===== config.mk =====
export PLATFORM = ihp-sg13g2
export DESIGN_NAME = trng_word_ctrl
export DESIGN_NICKNAME = d
export VERILOG_FILES = /design/src/rtl/trng_word_ctrl.sv
export SDC_FILE = /design/constraint.sdc
export NUM_CORES = 1
export LEC_CHECK = 0
export BUFFER_PORTS_ARGS = -buffer_cell sg13g2_buf_4
export CAP_MARGIN = 40
export CORE_MARGIN = 17
export CORE_UTILIZATION = 50
export CTS_CLUSTER_DIAMETER = 30
export CTS_CLUSTER_SIZE = 7
export DETAILED_ROUTE_END_ITERATION = 12
export MAX_ROUTING_LAYER = Metal4
export PLACE_DENSITY = 0.74
export SKIP_CTS_REPAIR_TIMING = 1
export SLEW_MARGIN = 10
export SYNTH_ARGS = -nofsm -noshare
export SYNTH_HDL_FRONTEND = slang
export SYNTH_SLANG_ARGS = --single-unit

===== constraint.sdc =====
create_clock -name i_clk -period 4 [get_ports i_clk]
set_clock_uncertainty 0.05 [all_clocks]
set_input_delay 0.2 -clock i_clk [delete_from_list [all_inputs] [get_ports i_clk]]
set_output_delay 0.2 -clock i_clk [all_outputs]
set_load 0.005 [all_outputs]

===== src/rtl/trng_word_ctrl.sv =====
// -----------------------------------------------------------------------------
// trng_word_ctrl
//
// Purpose
//   Sequencer that sits between trng_top and a word consumer. It enables the
//   TRNG, throws away a warm-up run of bits after every enable, packs WORD_W
//   valid bits into a word (first-received bit ends up in the MSB) and offers
//   that word on a valid/ready port. A repetition-count health test watches
//   every accepted raw bit. A run of RC_LIMIT identical bits latches a sticky
//   fault that shuts the TRNG down until the fault is cleared.
//
// Ports
//   i_clk           in   1       system clock, rising edge
//   i_rst           in   1       asynchronous, active-high reset
//   i_run           in   1       level, 1 = keep producing words
//   i_clr_fault     in   1       pulse, leaves FAULT (ignored elsewhere)
//   o_trng_enable   out  1       drives trng_top.enable
//   i_random_bit    in   1       trng_top.random_bit
//   i_random_valid  in   1       trng_top.random_valid, 1-cycle strobe per bit
//   o_word_out      out  WORD_W  assembled word, first-received bit in MSB
//   o_word_valid    out  1       o_word_out is valid
//   i_word_ready    in   1       consumer takes the word on valid && ready
//   o_health_fail   out  1       sticky fault flag
//   o_ctrl_state    out  3       IDLE=0 WARMUP=1 COLLECT=2 HOLD=3 FAULT=4
//
// Parameters
//   WORD_W       output word width, >= 2
//   WARMUP_BITS  valid bits discarded after each enable, >= 1
//   RC_LIMIT     consecutive identical bits that declare a fault, >= 2
// -----------------------------------------------------------------------------
module trng_word_ctrl #(
    parameter int WORD_W      = 32,
    parameter int WARMUP_BITS = 64,
    parameter int RC_LIMIT    = 16
) (
    input  logic              i_clk,
    input  logic              i_rst,
    input  logic              i_run,
    input  logic              i_clr_fault,
    output logic              o_trng_enable,
    input  logic              i_random_bit,
    input  logic              i_random_valid,
    output logic [WORD_W-1:0] o_word_out,
    output logic              o_word_valid,
    input  logic              i_word_ready,
    output logic              o_health_fail,
    output logic [2:0]        o_ctrl_state
);

    // Counter widths are sized so that each counter can hold its terminal
    // value without wrapping.
    localparam int WC_W = $clog2(WARMUP_BITS + 1);
    localparam int BC_W = $clog2(WORD_W + 1);
    localparam int RC_W = $clog2(RC_LIMIT + 1);

    localparam logic [WC_W-1:0] WARM_LAST = WC_W'(WARMUP_BITS - 1);
    localparam logic [BC_W-1:0] BIT_LAST  = BC_W'(WORD_W - 1);
    localparam logic [RC_W-1:0] RC_MAX    = RC_W'(RC_LIMIT);
    localparam logic [RC_W-1:0] RC_ONE    = RC_W'(1);

    typedef enum logic [2:0] {
        ST_IDLE    = 3'd0,
        ST_WARMUP  = 3'd1,
        ST_COLLECT = 3'd2,
        ST_HOLD    = 3'd3,
        ST_FAULT   = 3'd4
    } state_t;

    // -------------------------------------------------------------------------
    // Registers
    // -------------------------------------------------------------------------
    state_t            r_state;
    logic [WC_W-1:0]   r_warm_cnt;
    logic [BC_W-1:0]   r_bit_cnt;
    logic [RC_W-1:0]   r_rep_cnt;
    logic              r_last_bit;
    logic [WORD_W-2:0] r_shreg;
    logic [WORD_W-1:0] r_word_out;
    logic              r_word_valid;
    logic              r_trng_enable;
    logic              r_health_fail;

    // -------------------------------------------------------------------------
    // Combinational helpers
    // -------------------------------------------------------------------------
    state_t            w_state_nxt;
    logic              w_active;
    logic              w_accept;
    logic [RC_W-1:0]   w_rep_nxt;
    logic              w_fault;
    logic              w_handshake;
    logic              w_start;
    logic              w_load_word;
    logic              w_shift;
    logic [WORD_W-1:0] w_shreg_full;
    logic              w_enable_nxt;
    logic              w_valid_nxt;
    logic              w_fail_nxt;

    assign w_active    = (r_state == ST_WARMUP) || (r_state == ST_COLLECT) ||
                         (r_state == ST_HOLD);
    assign w_accept    = i_random_valid && w_active;
    assign w_handshake = r_word_valid && i_word_ready;

    // The shift register only keeps WORD_W-1 bits; the bit arriving with the
    // strobe completes the word, so the full word is formed here.
    assign w_shreg_full = {r_shreg, i_random_bit};

    // Repetition count that the current accepted bit would produce. A count
    // of zero marks "no bit seen since the last warm-up entry".
    always_comb begin
        w_rep_nxt = RC_ONE;
        if ((r_rep_cnt != '0) && (i_random_bit == r_last_bit)) begin
            if (r_rep_cnt == RC_MAX) begin
                w_rep_nxt = RC_MAX;
            end else begin
                w_rep_nxt = r_rep_cnt + RC_ONE;
            end
        end
    end

    assign w_fault = w_accept && (w_rep_nxt == RC_MAX);

    // -------------------------------------------------------------------------
    // State register
    // -------------------------------------------------------------------------
    always_ff @(posedge i_clk or posedge i_rst) begin
        if (i_rst) begin
            r_state <= ST_IDLE;
        end else begin
            r_state <= w_state_nxt;
        end
    end

    // -------------------------------------------------------------------------
    // Next-state logic. Fault detection beats run=0, which beats word
    // completion and the handshake.
    // -------------------------------------------------------------------------
    always_comb begin
        w_state_nxt = r_state;
        case (r_state)
            ST_IDLE: begin
                if (i_run) begin
                    w_state_nxt = ST_WARMUP;
                end
            end
            ST_WARMUP, ST_COLLECT, ST_HOLD: begin
                if (w_fault) begin
                    w_state_nxt = ST_FAULT;
                end else if (!i_run) begin
                    w_state_nxt = ST_IDLE;
                end else begin
                    case (r_state)
                        ST_WARMUP: begin
                            if (w_accept && (r_warm_cnt == WARM_LAST)) begin
                                w_state_nxt = ST_COLLECT;
                            end
                        end
                        ST_COLLECT: begin
                            if (w_accept && (r_bit_cnt == BIT_LAST)) begin
                                w_state_nxt = ST_HOLD;
                            end
                        end
                        default: begin
                            if (w_handshake) begin
                                w_state_nxt = ST_COLLECT;
                            end
                        end
                    endcase
                end
            end
            ST_FAULT: begin
                if (i_clr_fault) begin
                    w_state_nxt = ST_IDLE;
                end
            end
            default: begin
                w_state_nxt = ST_IDLE;
            end
        endcase
    end

    // -------------------------------------------------------------------------
    // Output / datapath control decode. Registered outputs are decoded from
    // the next state so that they line up with o_ctrl_state after each edge.
    // -------------------------------------------------------------------------
    always_comb begin
        w_enable_nxt = (w_state_nxt == ST_WARMUP) || (w_state_nxt == ST_COLLECT) ||
                       (w_state_nxt == ST_HOLD);
        w_valid_nxt  = (w_state_nxt == ST_HOLD);
        w_fail_nxt   = (w_state_nxt == ST_FAULT);
        w_start      = (r_state == ST_IDLE) && (w_state_nxt == ST_WARMUP);
        w_load_word  = (r_state == ST_COLLECT) && (w_state_nxt == ST_HOLD);
        // The bit that trips the health test never enters the word.
        w_shift      = (r_state == ST_COLLECT) && w_accept && !w_fault;
    end

    // -------------------------------------------------------------------------
    // Counters, health test and word assembly
    // -------------------------------------------------------------------------
    always_ff @(posedge i_clk or posedge i_rst) begin
        if (i_rst) begin
            r_warm_cnt    <= '0;
            r_bit_cnt     <= '0;
            r_rep_cnt     <= '0;
            r_last_bit    <= 1'b0;
            r_shreg       <= '0;
            r_word_out    <= '0;
            r_word_valid  <= 1'b0;
            r_trng_enable <= 1'b0;
            r_health_fail <= 1'b0;
        end else begin
            r_word_valid  <= w_valid_nxt;
            r_trng_enable <= w_enable_nxt;
            r_health_fail <= w_fail_nxt;

            // Warm-up count only lives inside WARMUP; it restarts on entry.
            if (w_start || (w_state_nxt != ST_WARMUP)) begin
                r_warm_cnt <= '0;
            end else if ((r_state == ST_WARMUP) && w_accept) begin
                r_warm_cnt <= r_warm_cnt + WC_W'(1);
            end

            // Bit count restarts whenever COLLECT is (re)entered, so bits
            // strobed during HOLD or the handshake cycle never count.
            if ((r_state != ST_COLLECT) || (w_state_nxt != ST_COLLECT)) begin
                r_bit_cnt <= '0;
            end else if (w_accept) begin
                r_bit_cnt <= r_bit_cnt + BC_W'(1);
            end

            // The repetition count spans WARMUP/COLLECT/HOLD and is only
            // restarted by a fresh enable.
            if (w_start) begin
                r_rep_cnt  <= '0;
                r_last_bit <= 1'b0;
            end else if (w_accept) begin
                r_rep_cnt  <= w_rep_nxt;
                r_last_bit <= i_random_bit;
            end

            if (w_shift) begin
                r_shreg <= w_shreg_full[WORD_W-2:0];
            end

            if (w_load_word) begin
                r_word_out <= w_shreg_full;
            end
        end
    end

    assign o_ctrl_state  = r_state;
    assign o_trng_enable = r_trng_enable;
    assign o_word_out    = r_word_out;
    assign o_word_valid  = r_word_valid;
    assign o_health_fail = r_health_fail;

endmodule

Word-level counts from Yosys, hierarchy flattened
Cells that the tools add are included.
W data, S select, Z words.
{ "word_totals": {"word_cells": 72, "reg_bits": 88} }
{ "op_classes": {"eq_ne": 16, "n_reduce_logical": 24, "addsub": 3, "mux": 19} }
{ "op_table": {"columns": ["cell", "count"], "rows": [
  ["$mux W3", 7],
  ["$mux W5", 4],
  ["$mux W7", 2],
  ["$eq A3 B2 Y1 const B", 4],
  ["$mux W6", 2],
  ["$logic_and A1 B1 Y1", 11],
  ["$eq A5 B5 Y1 const B", 2],
  ["$pmux W3 S3", 1],
  ["$add A7 B1 Y7 const B", 1],
  ["$eq A7 B6 Y1 const B", 1],
  ["$add A6 B1 Y6 const B", 1],
  ["$eq A3 B1 Y1 const B", 2],
  ["$eq A3 B3 Y1 const B", 2],
  ["$eq A6 B5 Y1 const B", 1],
  ["$logic_or A1 B1 Y1", 6],
  ["$ne A3 B2 Y1 const B", 2],
  ["$pmux W3 S2", 1],
  ["$reduce_bool A2 Y1", 3],
  ["$add A5 B1 Y5 const B", 1],
  ["$reduce_bool A5 Y1", 1],
  ["$logic_not A3 Y1", 1],
  ["$ne A3 B1 Y1 const B", 1],
  ["$reduce_or A3 Y1", 1],
  ["$mux W1", 2],
  ["2 further kinds", 2]
]} }

Longest topological paths before layout
Gate-level depths: netlist (run 1).
{ "depth": {"depth_word": 14, "ltp_mapped": 11, "depth_no_buf": 6} }

Worst setup path before layout (run 1)
Ideal clock, no wire load.
{ "synth_timing": {"kind": "flip-flop to flip-flop", "from": "register r_rep_cnt[1]", "to": "register r_word_out[10] (netlist: o_word_out[10])", "slack_ns": 2.573, "synth_period_minus_slack_ns": 1.427, "path_buffers": 4, "path_stages_with_launch": 11, "t_arrival_ns": 1.255, "setup_ns": 0.122, "cell_sequence": "dfrbpq_1 > buf_4 > nor3_1 > and3_1 > or4_1 > nand3_1 > buf_4 > nor2b_2 > buf_8 > buf_16 > mux2_1"} }
{ "synth_between": {"elab_chain_cells": 9} }
{ "synth_lines": {"columns": ["item", "line", "text"], "rows": [
  ["start, declared", "75", "logic [RC_W-1:0] r_rep_cnt;"],
  ["start signal, assigned", "238", "r_rep_cnt <= w_rep_nxt;"],
  ["$add A5 B1 Y5, or another cell as far along", "117", "w_rep_nxt = r_rep_cnt + RC_ONE;"],
  ["$mux W5 / $logic_and A1 B1 Y1 (equally long branches)", "114, 113", null],
  ["$mux W5 *", "113", "if ((r_rep_cnt != '0) && (i_random_bit == r_last_bit)) begin"],
  ["$eq A5 B5 Y1 *", "122", "assign w_fault = w_accept && (w_rep_nxt == RC_MAX);"],
  ["$logic_and A1 B1 Y1 *", "122", null],
  ["$mux W3 *", "148", "if (w_fault) begin"],
  ["$pmux W3 S3 *", "141", "case (r_state)"],
  ["$eq A3 B2 Y1 *", "193", "w_load_word = (r_state == ST_COLLECT) && (w_state_nxt == ST_HOLD);"],
  ["$logic_and A1 B1 Y1 *", "193", null],
  ["end signal, assigned", "247", "r_word_out <= w_shreg_full;"],
  ["end, declared", "78", "logic [WORD_W-1:0] r_word_out;"]
]} }
Every way passes the cells marked *; elsewhere a longest branch is shown, timed or not.
A chain may end at the register's enable or synchronous reset.

Worst setup path in the final report (run 1)
{ "layout_timing": {"from": "register r_rep_cnt[2]", "to": "register r_word_out[28] (netlist: o_word_out[28])"} }
Same word-level chain as after synthesis.

==> impl_metrics.yaml, run 1 <==
run_status:
  status: "finished, violations left"
  failed_checks: "max-fanout violations"
global_routing:
  track_usage_pct: 8.35
  grt_max_degree: 17
  antenna_found_initial: 0
  grt_first_pass_wirelength_um: 15400
  grt_pass1_vias: 2396
  grt-ovfl-total: 0
route:
  drt-pass1-iter-count: 4
  highest_layer: "Metal4"
  wl_metal3_um: 4330
  drt_wl_total_um: 9170
  drtIter0Drc: 201
  viasPerCell: 6.06
  wl_metal2_um: 4770
  routedWlPerCell_um: 25.3
  drc: 0
  route.metal4.wl_um: 68
  ant_nets: 0
  vias: 2195
timing:
  slew_viol_final: 0
  setup_viol_count_final: 0
  fin_crit_sh_pct: 51.2
  hold_violations: 0
  fin_crit_ns: 2.05
  rsz0062_at_grt: "no"
  setup_tns_ns: 0
  worst_slew_pin_slew_ns: 0.367
  fanout_violations: 1
  finalWorstSetupSlack_ns: 1.95
  fmax_mhz: 488
  max_slew_margin_pct: 85.4
floorplan:
  die_h_um: 151
  ios: 45
  initial_core_util_pct: 51.6
  row_count: 30
  design.core.area_um2: 13200
  dieArea_um2: 22700
  fp.dieW_um: 151
  tap_cells: 0
place:
  place.gp.congestion: 0.647
  postPlaceCellArea_um2: 7320
  dp.cells: 335
  dp_hpwl_um: 6710
  portBuffers: 44
  dpl_worst_slack_ns: 1.93
power:
  cellPowerDensity_nw_per_um2: 226
  vdd_drop_max_v: 0.00276
  leakagePower_nw: 395
clocking:
  cts_buffer_depth: 2
  cts_root_buf: "buf_4"
  clkSinkCount: 87
  cts_max_level: 4
  cts.clk_slew.worst_paths_ns: 0.04
  numCtsBuffers: 17
  clk_latency_ns: 0.34
  cts_tree: "built"
synth:
  seq_area_frac_synth_pct: 62.8
  yosys_warnings: 1
  yosysUniqueCellTypes: 27
  avgSynthCellArea_um2: 24.0
  netlist_area_um2: 6790
  ys_ff_latch: 87
  synth_fp_nets: 290
  yosys-top-cells-area: "dfrbpq_1 (63%), mux2_1 (17%), nor2_1 (2.0%)"
  synth_largest_area_cell: "dfrbpq_1"
  syn_inst: 283
  synth_top_area_share_pct: 62.8
final_layout:
  layout_common_cells: "dfrbpq_1 (87), mux2_1 (63), buf_4 (45)"
  design_area_um2: 7780
  final_cells: 362
  area.growth.synth_to_final_pct: 14.5
  final_common_cell: "dfrbpq_1"
  drive_gt1_share_pct: 17.4
  fillCellCount: 622
  num-nets-final: 362
  antenna_cells: 0
worst_setup_path:
  worstSetupPathType: "flip-flop to flip-flop"
  crit_required_ns: 4.17
  path_max_fanout: 8
  end_kind: "flip-flop"
  arrival_ns: 2.21
  start_kind: "flip-flop"
flow_run:
  maxCapViolations: 0
worst_hold_path:
  min_path_type: "input port to flip-flop"
area by class of cell:
class	count	area (um2)	area share [%]
flip-flops and latches	87	4260	54.8
multi-input cells	174	2220	28.5
repair buffers	67	815	10.5
clock buffers	17	392	5.04
clock inverters	9	49.0	0.630
inverters	8	43.5	0.560
through the flow:
step | total power [W] | hold slack [ns] | util (%)
5_1_grt | 0.00181 | 0.00173 | 59.0
6_report | 0.00176 | 0.0186 | 59.0
3_5_place_dp | 0.00124 | 0.225 | 55.6
3_3_place_gp | 0.00124 | 0.217 | 55.6
2_1_floorplan | 0.00123 | 0.200 | -
4_1_cts | 0.00176 | 0.00102 | 58.9
report_power, final:
group	switching [W]	internal [W]	total, W
Combinational	0.0000291	0.0000162	0.0000453
Sequential	0.00000271	0.00118	0.00118
Clock	0.000218	0.000308	0.000527
Total	0.000250	0.00150	0.00176
state kept, by name, summed over array words and instances (netlist names):
signal         cells
o_ctrl_state       2
o_health_fail      1
o_trng_enable      1
o_word_out        32
o_word_valid       1
r_bit_cnt          6
r_last_bit         1
r_rep_cnt          5
r_shreg           31
r_warm_cnt         7
critical path, cell delays in order, from the launching register on:
cell and delay (ns):
dfrbpq_1 0.23, nor3_1 0.23, and3_1 0.20, or4_1 0.13, nand3_1 0.25, nor2b_2 0.15, buf_1 0.24, buf_1 0.25
mux2_1 0.21
logic make-up (layout without fill, tap and decap cells):
| logic type | count (synthesis) | in the layout | synth area share [%] |
|---|---|---|---|
| AOI/OAI and AO/OA | 24 | 24 | 3.31 |
| xor gates and xnor gates | 13 | 13 | 2.78 |
| buffers and inverters | 22 | 101 | 4.62 |
| DFF | 87 | 87 | 62.8 |
| muxes | 63 | 63 | 16.8 |
| and+or+nand+nor | 74 | 74 | 9.70 |
final timing paths:
path                                           from                         end  slack [ns]  cells after the start
min in group asynchronous                     i_rst      r_shreg[8]$_DFFE_PP0P_        0.19                      2
setup reg to reg           r_rep_cnt[2]$_DFFE_PP0P_  o_word_out[28]$_DFFE_PP0P_        1.95                      8
setup / recovery           r_rep_cnt[2]$_DFFE_PP0P_  o_word_out[28]$_DFFE_PP0P_        1.95                      8
max in group asynchronous                     i_rst     o_health_fail$_DFF_PP0_        2.95                      5
hold reg to reg            r_bit_cnt[5]$_DFFE_PP0P_    r_bit_cnt[5]$_DFFE_PP0P_        0.23                      2
hold / removal                         i_random_bit      r_last_bit$_DFFE_PP0P_        0.02                      3
cells in the mapped netlist:
cell       n
inv_1      8
nor4_1     2
or2_2      1
nand2_1    8
nand2b_1   6
mux2_1    63
buf_16     3
buf_1      4
nand3_1    8
dfrbpq_1  87
nand4_1    1
and3_1     4
xor2_1     6
a21oi_1   10
or4_1      2
nor2b_2    1
xnor2_1    7
a22oi_1    4
nor2b_1    8
o21ai_1   10
nor2_1    19
buf_4      5
buf_8      1
and2_1     3
or2_1      2
nor3_1     9
buf_2      1
per-layer routing:
layer / vias to the layer above / track usage (%)
Metal1: 1201 / -
Metal2: 972 / 14.6
Metal3: 22 / 9.96
Metal4: 0 / 0
Metal5: - / -
Power figures use the tool's default switching activity.
==> inputs of run 2 (changes only) <==
--- a/config.mk
+++ b/config.mk
@@ -13,7 +13,7 @@
 export CTS_CLUSTER_SIZE = 7
 export DETAILED_ROUTE_END_ITERATION = 12
 export MAX_ROUTING_LAYER = Metal4
-export PLACE_DENSITY = 0.74
+export PLACE_DENSITY = 0.77
 export SKIP_CTS_REPAIR_TIMING = 1
 export SLEW_MARGIN = 10
 export SYNTH_ARGS = -nofsm -noshare
==> constraint.sdc (replaced) <==
create_clock -name i_clk -period 1.7 [get_ports i_clk]
set_clock_uncertainty 0.05 [all_clocks]
set_input_delay 0.085 -clock i_clk [delete_from_list [all_inputs] [get_ports i_clk]]
set_output_delay 0.085 -clock i_clk [all_outputs]
set_load 0.005 [all_outputs]
==> run 2 against run 1 <==
The run still ends with max-fanout violations unresolved; power is 140% higher; critical endpoint is now r_shreg[6]$_DFFE_PP0P_; fmax is 29% higher; count of clock-buffer cells in the layout stayed put.
==> impl_metrics.yaml, run 2 (synthesis results as in run 1) <==
final_layout:
  drive_gt1_share_pct: 18.6
  area.growth.synth_to_final_pct: 16.8
  fillCellCount: 618
  final_cells: 377
  num-nets-final: 377
  antenna_cells: 0
  layout_common_cells: "dfrbpq_1 (87), mux2_1 (63), buf_4 (45)"
  largest_reg_flops: 32
  final_common_cell: "dfrbpq_1"
  design_area_um2: 7930
  seqCellArea_um2: 4260
  multiInputGateArea_um2: 2220
global_routing:
  grt_pass1_vias: 2462
  track_usage_pct: 8.73
  antenna_found_initial: 0
  grt_first_pass_wirelength_um: 15700
  grt-ovfl-total: 0
  grt_max_degree: 17
power:
  leakagePower_nw: 387
  cellPowerDensity_nw_per_um2: 520
  vdd_drop_max_v: 0.0132
timing:
  max_slew_margin_pct: 88.1
  setup_viol_count_final: 0
  setup_tns_ns: 0
  worst_slew_pin_slew_ns: 0.298
  fin_crit_sh_pct: 93.1
  fanout_violations: 1
  holdWs_ns: 0.152
  hold_violations: 0
  fin_crit_ns: 1.58
  slew_viol_final: 0
  rsz0062_at_grt: "no"
  fmax_mhz: 632
clocking:
  cts_root_buf: "buf_4"
  cts_buffer_depth: 2
  cts_max_level: 4
  clkSinkCount: 87
  numCtsBuffers: 17
  cts.clk_slew.worst_paths_ns: 0.04
  clk_latency_ns: 0.34
  cts_tree: "built"
place:
  place.gp.congestion: 0.614
  portBuffers: 44
  postPlaceCellArea_um2: 7410
  dp.cells: 346
  dp_hpwl_um: 7210
floorplan:
  die_h_um: 151
  initial_core_util_pct: 51.6
  row_count: 30
  tap_cells: 0
  design.core.area_um2: 13200
  ios: 45
  dieArea_um2: 22700
  fp.dieW_um: 151
run_status:
  status: "finished, violations left"
  failed_checks: "max-fanout violations"
route:
  wl_metal3_um: 4370
  route.metal4.wl_um: 98
  highest_layer: "Metal4"
  vias: 2276
  viasPerCell: 6.04
  drtIter0Drc: 103
  routedWlPerCell_um: 25.6
  drt-pass1-iter-count: 4
  wl_metal2_um: 5170
  drt_wl_total_um: 9640
  ant_nets: 0
  drc: 0
worst_setup_path:
  crit_required_ns: 1.87
  end_kind: "flip-flop"
  path_max_fanout: 8
  rr_startpoint: "r_rep_cnt[2]$_DFFE_PP0P_"
  slowest_delay_ns: 0.25
  worstPathCellList: "nor3_1, and3_1, or4_1, and3_1, buf_1, mux2_1"
  worstSetupPathType: "flip-flop to flip-flop"
  critPathMostFrequentCell: "and3_1"
  arrival_ns: 1.75
  crit_start: "r_rep_cnt[2]$_DFFE_PP0P_"
  start_kind: "flip-flop"
  critPathSlowestCell: "and3_1"
worst_hold_path:
  holdCritStartpoint: "i_word_ready"
  min_path_type: "input port to flip-flop"
flow_run:
  maxCapViolations: 0
run 2: cell count changes in the layout (fill, tap and decap cells not counted):
cell,change
dlygate4sd3_1,+4
buf_2,+6
inv_2,+1
buf_1,+5
inv_1,-1
run 2: power breakdown:
part / switching (W) / internal [W]
clock network: 0.000499 / 0.000725
logic: 0.0000694 / 0.0000463
registers: 0.00000833 / 0.00278
total: 0.000577 / 0.00355
run 2: cell type report:
class                           instances  share of cell area (%)
Clock buffer                           17                    4.94
Sequential cell                        87                    53.7
Timing Repair Buffer                   82                    12.2
Clock inverter                          9                   0.617
Multi-Input combinational cell        174                    27.9
Inverter                                8                   0.572
run 2: stage by stage:
step	total power, W	utilization (%)	setup WS, ns
after global placement	0.00292	56.3	0.203
after detailed placement	0.00292	56.3	0.123
after global routing	0.00425	60.2	0.00745
final	0.00413	60.2	0.118
after floorplan	0.00289	-	0.273
after CTS	0.00414	59.6	0.116
run 2: worst paths after layout:
check | endpoint | slack (ns) | cells past startpoint
max in group asynchronous | r_rep_cnt[1]$_DFFE_PP0P_ | 0.74 | 5
min in group asynchronous | o_word_out[12]$_DFFE_PP0P_ | 0.33 | 3
worst min-delay path | o_ctrl_state[0]$_DFF_PP0_ | 0.15 | 6
worst max-delay path | r_shreg[6]$_DFFE_PP0P_ | 0.12 | 6
worst max register to register | r_shreg[6]$_DFFE_PP0P_ | 0.12 | 6
worst min register to register | r_bit_cnt[5]$_DFFE_PP0P_ | 0.23 | 2
run 2: routing by layer:
metal	vias up	GRT usage, %
Metal2	1016	15.9
Metal5	-	-
Metal4	0	0
Metal1	1230	-
Metal3	30	9.94
run 2: critical path: cells and delay by family (launching register included):
family,cells,cell delay [ns]
flops,1,0.23
mux,1,0.21
simple gates,4,0.74
buf+inv,1,0.24
==> inputs of run 3 (changes only) <==
--- a/config.mk
+++ b/config.mk
@@ -13,7 +13,7 @@
 export CTS_CLUSTER_SIZE = 7
 export DETAILED_ROUTE_END_ITERATION = 12
 export MAX_ROUTING_LAYER = Metal4
-export PLACE_DENSITY = 0.77
+export PLACE_DENSITY = 0.74
 export SKIP_CTS_REPAIR_TIMING = 1
 export SLEW_MARGIN = 10
 export SYNTH_ARGS = -nofsm -noshare
==> constraint.sdc (replaced) <==
create_clock -name i_clk -period 1.53 [get_ports i_clk]
set_clock_uncertainty 0.05 [all_clocks]
set_input_delay 0.0765 -clock i_clk [delete_from_list [all_inputs] [get_ports i_clk]]
set_output_delay 0.0765 -clock i_clk [all_outputs]
set_load 0.005 [all_outputs]
==> run 3 against run 2 <==
Power up 11%; global-route usage shrank 0.28 points; worst setup slack better by 0.0052 ns; highest routed layer unchanged; largest power group unchanged; the run still ends with max-fanout violations unresolved; critical endpoint is now o_word_out[21]$_DFFE_PP0P_; core utilization increased by 0.72 points; largest cell class unchanged; flip-flop and latch count is the same; critical path depth rose by 2.
==> impl_metrics.yaml, run 3 (synthesis results as in run 1) <==
timing:
  setup_viol_count_final: 0
  worst_slew_pin_slew_ns: 0.310
  max_slew_margin_pct: 87.6
  fmax_mhz: 711
  fanout_violations: 1
  hold_violations: 0
  setup_tns_ns: 0
  slew_viol_final: 0
  holdWs_ns: 0.0331
  rsz0062_at_grt: "no"
  fin_crit_sh_pct: 92.0
  fin_crit_ns: 1.41
worst_setup_path:
  reg2reg_slack_ns: 0.12
  path_max_fanout: 8
  worstPathCellList: "nor3_2, and3_1, or4_1, nand3_1, nor2b_2, buf_8, buf_2, mux2_1"
  critPathSlowestCell: "dfrbpq_1"
  worstSetupPathType: "flip-flop to flip-flop"
  crit_start: "r_rep_cnt[1]$_DFFE_PP0P_"
  slowest_delay_ns: 0.21
  crit_buf_inv: 2
  end_kind: "flip-flop"
  r2r-end: "o_word_out[21]$_DFFE_PP0P_"
  start_kind: "flip-flop"
  crit_required_ns: 1.69
  cpLargestDelayFamily: "simple AND/OR/NAND/NOR gates"
  r2r_cells: 8
  arrival_ns: 1.57
  rr_startpoint: "r_rep_cnt[1]$_DFFE_PP0P_"
final_layout:
  fillCellCount: 612
  largest_reg_flops: 32
  final_common_cell: "dfrbpq_1"
  final_util_pct: 61.0
  drive_gt1_share_pct: 18.6
  design_area_um2: 8030
  multiInputGateArea_um2: 2220
  layout_common_cells: "dfrbpq_1 (87), mux2_1 (63), buf_4 (45)"
  antenna_cells: 0
  area.growth.synth_to_final_pct: 18.2
  num-nets-final: 388
  seqCellArea_um2: 4260
route:
  drt_wl_total_um: 9500
  routedWlPerCell_um: 24.5
  drc: 0
  ant_nets: 0
  viasPerCell: 5.99
  drtIter0Drc: 162
  drt-pass1-iter-count: 4
  vias: 2324
floorplan:
  design.core.area_um2: 13200
  tap_cells: 0
  die_h_um: 151
  ios: 45
  initial_core_util_pct: 51.6
  fp.dieW_um: 151
  row_count: 30
  dieArea_um2: 22700
place:
  portBuffers: 44
  postPlaceCellArea_um2: 7480
  dp_hpwl_um: 7240
  place.gp.congestion: 0.646
power:
  power.total_w: 0.00459
  vdd_drop_max_v: 0.00665
  cellPowerDensity_nw_per_um2: 572
  leakagePower_nw: 383
global_routing:
  track_usage_pct: 8.45
  grt-ovfl-total: 0
  antenna_found_initial: 0
  grt_max_degree: 17
  grt_first_pass_wirelength_um: 15800
  grt_pass1_vias: 2554
worst_hold_path:
  min_path_type: "input port to flip-flop"
  holdCritStartpoint: "i_random_valid"
  hold_end: "r_bit_cnt[4]$_DFFE_PP0P_"
  whs_path_depth: 5
clocking:
  cts_max_level: 4
  clkSinkCount: 87
  cts_buffer_depth: 2
  cts.clk_slew.worst_paths_ns: 0.04
  cts_tree: "built"
  cts_root_buf: "buf_4"
  numCtsBuffers: 17
  clk_latency_ns: 0.33
flow_run:
  maxCapViolations: 0
run_status:
  failed_checks: "max-fanout violations"
  status: "finished, violations left"
[run 3: cell count changes in the layout (fill, tap and decap cells not counted), sizes merged]
cell	change
buf	+12
dlygate4sd3	-1
[run 3: power by group]
group | switching (W) | internal (W)
combinational | 0.0000775 | 0.0000530
clock | 0.000559 | 0.000805
sequential | 0.00000845 | 0.00309
total | 0.000645 | 0.00394
[run 3: how the worst max path moves through the flow]
stage                                       to  slack (ns)  cells after the start
finish              o_word_out[21]$_DFFE_PP0P_        0.12                      8
global route           r_shreg[22]$_DFFE_PP0P_        0.02                      7
CTS                 o_word_out[16]$_DFFE_PP0P_       -0.01                      7
detailed placement  o_word_out[16]$_DFFE_PP0P_       0.009                      7
global placement    o_word_out[15]$_DFFE_PP0P_        0.06                      7
floorplan           o_word_out[10]$_DFFE_PP0P_        0.10                     10
[run 3: per-stage QoR]
| step | std cells | worst slack (ns) |
|---|---|---|
| after floorplan | 283 | 0.103 |
| after global placement | 355 | 0.0583 |
| after detailed placement | 355 | 0.00908 |
| after CTS | 381 | -0.0114 |
| after global routing | 388 | 0.0164 |
| final | 388 | 0.123 |
[run 3: tightest hold or removal path, stage by stage]
cell and delay (ns):
buf_4 0.06, nand2b_1 0.06, nor3_1 0.07, xnor2_1 0.08, nor2_1 0.03
[run 3: area by class of cell]
type | instances | area share [%]
multi-input combinational | 174 | 27.7
sequential | 87 | 53.1
clock inverter | 9 | 0.610
inverter | 8 | 0.565
clock buffer | 17 | 4.88
timing repair buffer | 93 | 13.2
[run 3: per-layer routing]
layer / vias to the layer above / GRT usage [%] / wire [um]
Metal3: 26 / 10.2 / 4420
Metal4: 0 / 0 / 118
Metal1: 1256 / - / -
Metal5: - / - / 0
Metal2: 1042 / 14.7 / 4960
